## config.mk

```make
export PLATFORM = ihp-sg13g2
export DESIGN_NAME = micro_sequencer
export DESIGN_NICKNAME = d
export VERILOG_FILES = /design/src/rtl/micro_sequencer.sv
export SDC_FILE = /design/constraint.sdc
export NUM_CORES = 1
export LEC_CHECK = 0
export BUFFER_PORTS_ARGS = -buffer_cell sg13g2_buf_2
export CAP_MARGIN = 40
export CORE_AREA = 20 20 124 147
export CTS_CLUSTER_DIAMETER = 100
export CTS_CLUSTER_SIZE = 5
export DETAILED_ROUTE_END_ITERATION = 10
export DIE_AREA = 0 0 144 167
export PLACE_DENSITY = 0.65
export SETUP_SLACK_MARGIN = 0.2
export SYNTH_ARGS = -nofsm -noshare
export SYNTH_HDL_FRONTEND = slang
export SYNTH_SLANG_ARGS = --single-unit
```

## constraint.sdc

```tcl
create_clock -name clk -period 1.9 [get_ports clk]
set_clock_uncertainty 0.05 [all_clocks]
set_input_delay 0.285 -clock clk [delete_from_list [all_inputs] [get_ports clk]]
set_output_delay 0.285 -clock clk [all_outputs]
set_load 0.01 [all_outputs]
```

## src/rtl/micro_sequencer.sv

```systemverilog
// Micro-program sequencer: latches an instruction, walks its 4-word micro-ROM routine
// and presents registered microwords downstream. Optional MICRO_SEQ_RETIRE_COUNT_EN adds a retired-routine counter.
module micro_sequencer #(
    parameter int INSTR_W = 22,
    parameter int UWORD_W = 33,
    parameter int UADDR_W = 6
) (
    input  logic               clk,
    input  logic               reset,
    input  logic [INSTR_W-1:0] instr_in,
    input  logic               instr_valid,
    output logic               instr_ready,
    output logic [UADDR_W-1:0] uaddr,
    input  logic [UWORD_W-1:0] uword,
    output logic [UWORD_W-1:0] Q,
    output logic [INSTR_W-1:0] instruction,
    output logic               uvalid,
`ifdef MICRO_SEQ_RETIRE_COUNT_EN
    output logic [15:0]        retired,
`endif
    output logic               halted
);

    typedef enum logic [1:0] {
        ST_IDLE = 2'b00,
        ST_EXEC = 2'b01,
        ST_HALT = 2'b10
    } state_t;

    state_t               r_state;
    logic [UWORD_W-1:0]   r_q;
    logic [INSTR_W-1:0]   r_instr;
    logic [UADDR_W-1:0]   r_uaddr;
    logic                 r_uvalid;
    logic                 r_halted;
    logic                 r_ready;
`ifdef MICRO_SEQ_RETIRE_COUNT_EN
    logic [15:0]          r_retired;
`endif

    logic                 w_end;
    logic                 w_halt;
    logic                 w_last;
    logic [UADDR_W-1:0]   w_base;

    assign w_end  = uword[UWORD_W-1];
    assign w_halt = uword[UWORD_W-2];
    // Slot 3 forces the end so a routine never runs into the next opcode's slot.
    assign w_last = w_end | (r_uaddr[1:0] == 2'b11);
    assign w_base = UADDR_W'({instr_in[INSTR_W-1 -: 4], 2'b00});

    // Sequencer state machine with all outputs registered.
    always_ff @(posedge clk or posedge reset) begin
        if (reset) begin
            r_state   <= ST_IDLE;
            r_q       <= '0;
            r_instr   <= '0;
            r_uaddr   <= '0;
            r_uvalid  <= 1'b0;
            r_halted  <= 1'b0;
            r_ready   <= 1'b1;
`ifdef MICRO_SEQ_RETIRE_COUNT_EN
            r_retired <= 16'd0;
`endif
        end else begin
            case (r_state)
                ST_IDLE: begin
                    r_uvalid <= 1'b0;
                    if (instr_valid) begin
                        r_instr <= instr_in;
                        r_uaddr <= w_base;
                        r_ready <= 1'b0;
                        r_state <= ST_EXEC;
                    end
                end
                ST_EXEC: begin
                    r_q      <= uword;
                    r_uvalid <= 1'b1;
                    if (!w_last) begin
                        r_uaddr <= r_uaddr + UADDR_W'(1);
                    end
                    if (w_halt) begin
                        r_state  <= ST_HALT;
                        r_halted <= 1'b1;
                    end else if (w_last) begin
                        r_state <= ST_IDLE;
                        r_ready <= 1'b1;
`ifdef MICRO_SEQ_RETIRE_COUNT_EN
                        r_retired <= r_retired + 16'd1;
`endif
                    end
                end
                ST_HALT: begin
                    r_uvalid <= 1'b0;
                end
                default: begin
                    r_state  <= ST_IDLE;
                    r_uvalid <= 1'b0;
                    r_ready  <= 1'b1;
                end
            endcase
        end
    end

    assign Q           = r_q;
    assign instruction = r_instr;
    assign uaddr       = r_uaddr;
    assign uvalid      = r_uvalid;
    assign halted      = r_halted;
    assign instr_ready = r_ready;
`ifdef MICRO_SEQ_RETIRE_COUNT_EN
    assign retired     = r_retired;
`endif

endmodule

```

# Word-level counts from Yosys, hierarchy flattened
# Cells that the tools add are included.
[op_classes] addsub=1 n_eq_ne=8 n_mux=12 bitwise=2 n_reduce_logical=7
[ops] op="$mux W6" count=2
[ops] op="$pmux W6 S2" count=1
[ops] op="$ne A2 B2 Y1 const B" count=4
[ops] op="$add A6 B1 Y6 const B" count=1
[ops] op="$mux W2" count=3
[ops] op="$pmux W2 S3" count=1
[ops] op="$reduce_and A3 Y1" count=2
[ops] op="$eq A2 B2 Y1 const B" count=2
[ops] op="$mux W1" count=4
[ops] op="$reduce_and A2 Y1" count=2
[ops] op="$reduce_and A4 Y1" count=1
[ops] op="$ne A3 B3 Y1 const B" count=1
[ops] op="$pmux W1 S3" count=1
[ops] op="$eq A2 B1 Y1 const B" count=1
[ops] op="$logic_not A2 Y1" count=1
[ops] op="$reduce_bool A2 Y1" count=1
[ops] op="$not A1 Y1" count=1
[ops] op="$or A1 B1 Y1" count=1
[totals] regBits=66 in_bits=58 output_inout_bits=64 elab_cells=37

# Longest topological paths before layout
# Gate-level depths: netlist (run 1).
[logic_depth] depth_word=5 mapped_depth=5 ltp_nobuf=4

# Least setup slack after synthesis (run 1)
# No wires, ideal clock.
[synth_path] path_kind="input -> register" startpoint="input port instr_valid" endpoint="register r_instr[10], in the netlist instruction[10]" setup_time_ns=0.122 arrival_time_ns=0.800 path_slack_ns=0.928 stages=5 path_buffers=2 path_cell_list="nor2b_2 > and2_2 > buf_16 > buf_16 > mux2_1"
[synth_via] elab_chain_cells=1
[synth_lines] item="from (decl)" line_no="11" text="input logic instr_valid,"
[synth_lines] item="$reduce_and A2 Y1 (no source line)"
[synth_lines] item="to (signal assigned)" line_no="70" text="r_instr <= instr_in;"
[synth_lines] item="to (decl)" line_no="32" text="logic [INSTR_W-1:0] r_instr;"
# No other way between the ends.
# A chain may end at the register's enable or synchronous reset.

# Worst setup path in the final report (run 1)
[layout_path] startpoint="register r_state[0]" endpoint="register r_q[31], in the netlist Q[31]"
[layout_via] elab_chain_cells=1
[layout_lines] item="from (decl)" line_no="30" text="state_t r_state;"
[layout_lines] item="from (signal assigned)" line_no="55" text="r_state <= ST_IDLE;"
[layout_lines] item="from (signal assigned)" line_no="73" text="r_state <= ST_EXEC;"
[layout_lines] item="from (signal assigned)" line_no="83" text="r_state <= ST_HALT;"
[layout_lines] item="$eq A2 B1 Y1" line_no="66" text="case (r_state)"
[layout_lines] item="to (signal assigned)" line_no="77" text="r_q <= uword;"
[layout_lines] item="to (decl)" line_no="31" text="logic [UWORD_W-1:0] r_q;"
# No other way between the ends.

==> impl_summary.log, run 1 <==
INFO  metric outcome = finished, violations left
INFO  metric violations = max-fanout violations
INFO  metric syn-instance-count = 162
INFO  metric switching_share = 14.10%
INFO  metric most-common-layout-cells = sg13g2_buf_2, sg13g2_dfrbpq_1, sg13g2_mux2_1
INFO  metric synth-seq-area-share = between 60% and 70%
INFO  metric layoutNonFillerInstCount = 325
INFO  metric syn-mean-instance-area = 29.57 um2
INFO  metric max_capacitance_violation_count = 0
INFO  metric synth_compound_gate_area_share = 2.158%
INFO  metric layout-area-overhead-vs-synth = 30.98%
INFO  metric leakage = 0.4307 uW
INFO  metric cts_root_buffer = sg13g2_buf_4
INFO  metric synth.net_count = 220
INFO  metric dr_total_vias = 1638
INFO  metric antenna_found_initial = 0
INFO  metric relSlewSlack = 91.07%
INFO  metric synth.area.mux_share = 21.82%
INFO  metric final_slew_viol_count = 0
INFO  metric boundaryPins = 122
INFO  metric cellPowerDensity = around 470 nW/um2
INFO  metric antenna_cells = 0
INFO  metric clk-insertion-delay-late = approximately 0.33 ns
INFO  metric worst-r2r-cell-count = 5
INFO  metric vias_per_std_cell = between 5 and 6
INFO  metric post_cts_resize_count = 0
INFO  metric clock_tree.htree_level_count = 4
INFO  metric design.core.area = 12540 um2
INFO  metric combPwrFrac = 2.2%
INFO  metric yosysWarnings = 1
INFO  metric cts_max_path_buffers = 2
INFO  metric placed_insts = about 290
INFO  metric total_switching_power = 420.0 uW
INFO  metric first_iter_violations = 45
INFO  metric cts_hold_buffers = 0
INFO  metric final_layout_size_suffix_gt1_share = 46.15%
INFO  metric grt_usage = 5.563%
INFO  metric die-width = 144 um
INFO  metric post_cts.repair.setup_buffers = 0
INFO  metric synth_comb_area_leader = multiplexers
INFO  metric grt_setup_unrepaired = false
INFO  metric buffer_ports.inserted = 121
INFO  metric metal3WireLength = 4290 um
INFO  metric synth_simple_gate_area_share = 2.917%
INFO  metric power.ir.vdd_worst = 0.006519 V
INFO  metric cp.arrival = ~1.3 ns
INFO  metric final.setup.tns = 0 ns
INFO  metric dp_hpwl = 7559 um
INFO  metric cts-buffers-inserted = 17
INFO  metric design.final.nets = 371
INFO  metric yosys.cell_types.count = 17
INFO  metric drt_antenna_net_count = 0
INFO  metric fp-row-count = 32
INFO  metric yosys_register_bits = 66
INFO  metric fanout_violations = 1
INFO  metric clkSlewWorstSetupHoldPaths = around 0.030 ns
INFO  metric metal4_length = 6 um
INFO  metric clockPowerShare = approximately a third
INFO  metric timing.final.crit_share = 62.77%
INFO  metric critical_path.endpoint_type = flip-flop
INFO  metric mostFrequentLayoutCell = sg13g2_buf_2
INFO  metric crit_fanout = 8
INFO  metric height_of_the_die = roughly 170 um
INFO  metric portion_of_total_power_attributed_to_sequential_cells = 62.7%
INFO  metric synth_area_leader_cell = sg13g2_dfrbpq_1
INFO  metric power.internal = 2559 uW
INFO  metric worst_setup_path_start_kind = flip-flop
INFO  metric fmax = 838.5 MHz
INFO  metric netlist_area = around 4800 um2
INFO  metric timing.critical_path.required = 2.04 ns
INFO  metric final-hold-violation-count = 0
INFO  metric tritoncts_clock_tree = built
INFO  metric n_tap_cell = 0
INFO  metric drt_first_pass_iters = 4
INFO  metric yosysTopAreaCellShare = between 60% and 70%
INFO  metric clkSinkCount = 66
INFO  metric hp-class = input pin to flip-flop
INFO  metric pin_count_of_the_biggest_net_entering_global_routing = 17
INFO  metric route.final.wire_length = 9411 um
INFO  metric finalCriticalPeriod = 1.193 ns
INFO  metric worstMarginPinSlew = 0.2240 ns
INFO  metric post_synth_xor_area_fraction = 0%
INFO  metric initial_utilization = roughly two fifths
INFO  metric metal2Wirelength = slightly above 5000 um
INFO  metric grt.overflow.total = 0
INFO  metric whs_path_depth = 2
INFO  metric via_count_of_the_first_global_routing_pass = 1919
INFO  metric first_pass_grt_wire_length = 14060 um
INFO  metric setup_violations = 0
INFO  metric dieArea = 24050 um2
INFO  metric drc = 0
INFO  metric place_congestion = 0.5599
INFO  metric worstSetupPathType = flip-flop to flip-flop
INFO  metric synth_top_cells_by_area = sg13g2_dfrbpq_1, sg13g2_mux2_1, sg13g2_buf_16
INFO  metric wl_per_cell = 28.96 um
## layer usage
| metal | part of all wire [%] | GRT usage, % |
|---|---|---|
| Metal2 | 54 | 13.81 |
| Metal3 | 46 | 9.027 |
| Metal4 | 0.064 | 0 |
| Metal5 | 0 | 0 |
## kinds of logic (layout without fill, tap and decap cells)
family	Yosys count	after routing
simple gates	14	14
flops	66	66
mux	57	57
buf+inv	14	177
compound gates	11	11
## critical path, cell delays in order (launching register included)
cell             delay (ns)
sg13g2_dfrbpq_1        0.21
sg13g2_nor2b_2         0.22
sg13g2_buf_1           0.16
sg13g2_buf_1           0.21
sg13g2_nand2_1         0.15
sg13g2_o21ai_1         0.06
## final timing paths
check                                    endpoint                   start  slack [ns]
max reg2reg                     Q[31]$_DFFE_PP0P_  r_state[0]$_DFFE_PP0P_        0.71
min                        r_state[0]$_DFFE_PP0P_               uword[31]        0.08
min reg2reg                    halted$_DFFE_PP0P_      halted$_DFFE_PP0P_        0.24
max in group asynchronous       Q[27]$_DFFE_PP0P_                   reset        1.11
min in group asynchronous    uaddr[3]$_DFFE_PP0P_                   reset        0.29
max                             Q[31]$_DFFE_PP0P_  r_state[0]$_DFFE_PP0P_        0.71
## power by group through the flow
stage	logic, uW	registers (uW)	clock network (uW)
floorplan	14.6	1890	0
global placement	65.6	1890	0
detailed placement	66.4	1890	0
CTS	66.8	1870	1080
global route	72.2	1870	1130
finish	65.3	1870	1050
## Yosys cell counts
| library cell | count |
|---|---|
| sg13g2_a22oi_1 | 2 |
| sg13g2_a21oi_1 | 3 |
| sg13g2_nand2b_1 | 1 |
| sg13g2_nor2b_2 | 3 |
| sg13g2_dfrbpq_1 | 66 |
| sg13g2_and4_1 | 1 |
| sg13g2_nand3b_1 | 1 |
| sg13g2_nor2_1 | 2 |
| sg13g2_nand4_1 | 1 |
| sg13g2_mux2_1 | 51 |
| sg13g2_nand2_1 | 4 |
| sg13g2_mux2_2 | 6 |
| sg13g2_buf_8 | 4 |
| sg13g2_buf_16 | 3 |
| sg13g2_and2_2 | 1 |
| sg13g2_o21ai_1 | 6 |
| sg13g2_inv_1 | 7 |
## per-stage QoR
step	power (uW)	hold WS [ns]	util, %	worst slack (ns)	area [um2]
global route	3073	0.04763	50.03	0.6064	6274
CTS	3012	0.06201	50.03	0.6933	6274
global placement	1953	0.2236	46.30	0.6597	5806
floorplan	1905	0.2324	-	0.2028	4790
detailed placement	1953	0.2274	46.30	0.6481	5806
finish	2980	0.07723	50.03	0.7074	6274
## area by class of cell
type                       instances  area (um2)
sequential                        66        3233
timing repair buffer             139        1246
multi-input combinational         82        1288
clock inverter                    14       76.20
inverter                           7       38.10
clock buffer                      17       391.9
fill                             723        6267
## flip-flops by register name, summed over array words and instances, names as in the netlist
signal,count
instr_ready,1
Q,33
halted,1
uvalid,1
instruction,22
uaddr,6
r_state,2
(Power assumes the default switching activity.)
==> run 2: changes to the inputs <==
clock period = 1.25 ns   (was 1.9 ns; I/O delays follow)
==> run 2 against run 1 <==
  * The run still ends with max-fanout violations unresolved
  * Via count rose by 17%
  * Total power rose by 56%
  * Global-route usage increased by 0.71 points
  * Setup slack got worse by 0.44 ns
  * Sequential power is 52% higher
  * Flip-flop and latch count did not move
  * Utilization increased by 8.0 points
  * Clock power grew 52%
  * Sequential share of layout area down 7.1 points
  * Die area unchanged
  * Critical path type unchanged
  * Critical endpoint is now Q[29]$_DFFE_PP0P_
==> impl_summary.log, run 2 (same netlist as run 1, synthesis figures left out) <==
INFO  metric place_congestion = 0.5674 (+1.3%)
INFO  metric reg2reg_to = Q[29]$_DFFE_PP0P_
INFO  metric final_slew_viol_count = 0 (unchanged)
INFO  metric n_tap_cell = 0 (unchanged)
INFO  metric vias_per_std_cell = 4.931 (-2.2%)
INFO  metric die-width = 144 um (unchanged)
INFO  metric cp.arrival = 1.14 ns (-0.20 ns)
INFO  metric worst-r2r-cell-count = 4 (-1)
INFO  metric drc = 0 (unchanged)
INFO  metric timing.final.crit_share = 78.77% (+16 points)
INFO  metric worstMarginPinSlew = 0.2151 ns (-0.008894 ns)
INFO  metric flop_to_flop_setup_slack = 0.27 ns (-0.44 ns)
INFO  metric leakage = 0.3956 uW (-8.2%)
INFO  metric boundaryPins = 122 (unchanged)
INFO  metric critical_path.endpoint_type = flip-flop
INFO  metric cts_root_buffer = sg13g2_buf_4
INFO  metric tritoncts_clock_tree = built
INFO  metric power.ir.vdd_worst = 0.006718 V (+3.1%)
INFO  metric via_count_of_the_first_global_routing_pass = 2221 (+16%)
INFO  metric design.core.area = 12540 um2 (unchanged)
INFO  metric design.final.nets = 435 (+17%)
INFO  metric drt_first_pass_iters = 4 (unchanged)
INFO  metric height_of_the_die = 167 um (unchanged)
INFO  metric whs_endpoint = Q[32]$_DFFE_PP0P_
INFO  metric clkSlewWorstSetupHoldPaths = 0.03 ns (about the same)
INFO  metric fmax = 1016 MHz (+21%)
INFO  metric cts_max_path_buffers = 2 (unchanged)
INFO  metric worstSetupPathType = flip-flop to flip-flop
INFO  metric final_layout_size_suffix_gt1_share = 40.36% (-5.8 points)
INFO  metric timing.critical_path.required = 1.41 ns (-0.63 ns)
INFO  metric reg2reg_from = r_state[0]$_DFFE_PP0P_
INFO  metric pin_count_of_the_biggest_net_entering_global_routing = 17 (unchanged)
INFO  metric worst_setup_path_start_kind = flip-flop
INFO  metric grt_setup_unrepaired = false
INFO  metric outcome = finished, violations left
INFO  metric max_capacitance_violation_count = 0 (unchanged)
INFO  metric crit_fanout = 8 (unchanged)
INFO  metric cts-buffers-inserted = 17 (unchanged)
INFO  metric mostFrequentLayoutCell = sg13g2_buf_2
INFO  metric initial_utilization = 38.19% (unchanged)
INFO  metric clk-insertion-delay-late = 0.33 ns (about the same)
INFO  metric antenna_cells = 0 (unchanged)
INFO  metric drt_antenna_net_count = 0 (unchanged)
INFO  metric grt_usage = 6.271% (+0.71 points)
INFO  metric dp_hpwl = 7884 um (+4.3%)
INFO  metric placed_insts = 299 (+1.7%)
INFO  metric finalCriticalPeriod = 0.9846 ns (-0.2080 ns)
INFO  metric violations = max-fanout violations
INFO  metric whs_path_depth = 2 (unchanged)
INFO  metric antenna_found_initial = 0 (unchanged)
INFO  metric fanout_violations = 1 (unchanged)
INFO  metric layoutNonFillerInstCount = 389 (+20%)
INFO  metric largest_register_ff_count = 33 (unchanged)
INFO  metric cellPowerDensity = 638.3 nW/um2 (+34%)
INFO  metric setup_violations = 0 (unchanged)
INFO  metric worstHoldStart = uword[32]
INFO  metric buffer_ports.inserted = 121 (unchanged)
INFO  metric clock_tree.htree_level_count = 4 (unchanged)
INFO  metric clkSinkCount = 66 (unchanged)
INFO  metric layout-area-overhead-vs-synth = 51.82%
INFO  metric first_pass_grt_wire_length = 16100 um (+14%)
INFO  metric dieArea = 24050 um2 (unchanged)
INFO  metric wl_per_cell = 27.32 um (-5.7%)
INFO  metric route.final.wire_length = 10630 um (+13%)
INFO  metric most-common-layout-cells = sg13g2_buf_2, sg13g2_dfrbpq_1, sg13g2_dlygate4sd3_1
INFO  metric hp-class = input pin to flip-flop
INFO  metric final.setup.tns = 0 ns (unchanged)
INFO  metric final-hold-violation-count = 0 (unchanged)
INFO  metric fillerInstances = 638 (-12%)
INFO  metric grt.overflow.total = 0 (unchanged)
INFO  metric dr_total_vias = 1918 (+17%)
INFO  metric relSlewSlack = 91.42% (+0.35 points)
INFO  metric first_iter_violations = 53 (+18%)
INFO  metric fp-row-count = 32 (unchanged)
[run 2: cell types whose count changed in the layout (fill, tap and decap cells not counted)]
cell,change
sg13g2_buf_2,+2
sg13g2_dlygate4sd3_1,+53
sg13g2_buf_8,+2
sg13g2_buf_1,+5
sg13g2_inv_2,+1
sg13g2_inv_1,-1
sg13g2_buf_4,+2
[run 2: worst max path at each step]
| stage | start | to | slack [ns] | cells past startpoint |
|---|---|---|---|---|
| 2_1_floorplan | reset | Q[0]$_DFFE_PP0P_ | 0.23 | 1 |
| 3_3_place_gp | instr_valid | instruction[11]$_DFFE_PP0P_ | 0.18 | 5 |
| 3_5_place_dp | instr_valid | instruction[11]$_DFFE_PP0P_ | 0.17 | 5 |
| 4_1_cts | r_state[0]$_DFFE_PP0P_ | Q[29]$_DFFE_PP0P_ | 0.21 | 4 |
| 5_1_grt | r_state[0]$_DFFE_PP0P_ | Q[29]$_DFFE_PP0P_ | 0.22 | 4 |
| 6_report | r_state[0]$_DFFE_PP0P_ | Q[29]$_DFFE_PP0P_ | 0.27 | 4 |
[run 2: final cells by class]
cell class	count	area (um2)	share of cell area [%]
clock buffer	17	391.9	5.389
clock inverter	14	76.20	1.048
inverter	7	39.92	0.5489
multi-input combinational	82	1288	17.71
sequential	66	3233	44.46
timing repair buffer	203	2243	30.84
[run 2: layer usage]
layer   GRT usage, %  vias to the layer above  routed length, um  part of all wire (%)
Metal1             -                     1065                  -                     -
Metal2         15.81                      841               5880                    55
Metal3         10.00                       12               4620                    43
Metal4             0                        0                125                   1.2
Metal5             0                        -                  0                     0
[run 2: repair_timing]
item / in CTS / in global routing
hold endpoints to repair: 51 / 3
setup buffers: 0 / 6
setup endpoints to repair: 0 / 22
gates resized for setup: 0 / 1
hold buffers: 51 / 2
[run 2: power breakdown]
| part | switching, uW | internal, uW |
|---|---|---|
| clock network | 601 | 996 |
| logic | 60.8 | 144 |
| registers | 0 | 2840 |
| total | 662 | 3980 |
[run 2: per-stage QoR]
stage / power [uW] / hold slack, ns / instance area [um2] / util, % / setup WS (ns)
floorplan: 2891 / 0.2185 / 4792 / - / 0.2331
global placement: 2970 / 0.2249 / 5890 / 46.96 / 0.1779
detailed placement: 2971 / 0.2253 / 5890 / 46.96 / 0.1678
CTS: 4679 / 0.0006379 / 7190 / 57.34 / 0.2091
global route: 4780 / 0.003752 / 7272 / 57.99 / 0.2160
finish: 4642 / 0.02871 / 7272 / 57.99 / 0.2654
[run 2: worst max-delay path, stage by stage (launching register included)]
cell and delay [ns]:
sg13g2_dfrbpq_1 0.21, sg13g2_nor2b_2 0.18, sg13g2_buf_8 0.12, sg13g2_buf_4 0.12, sg13g2_mux2_1 0.18
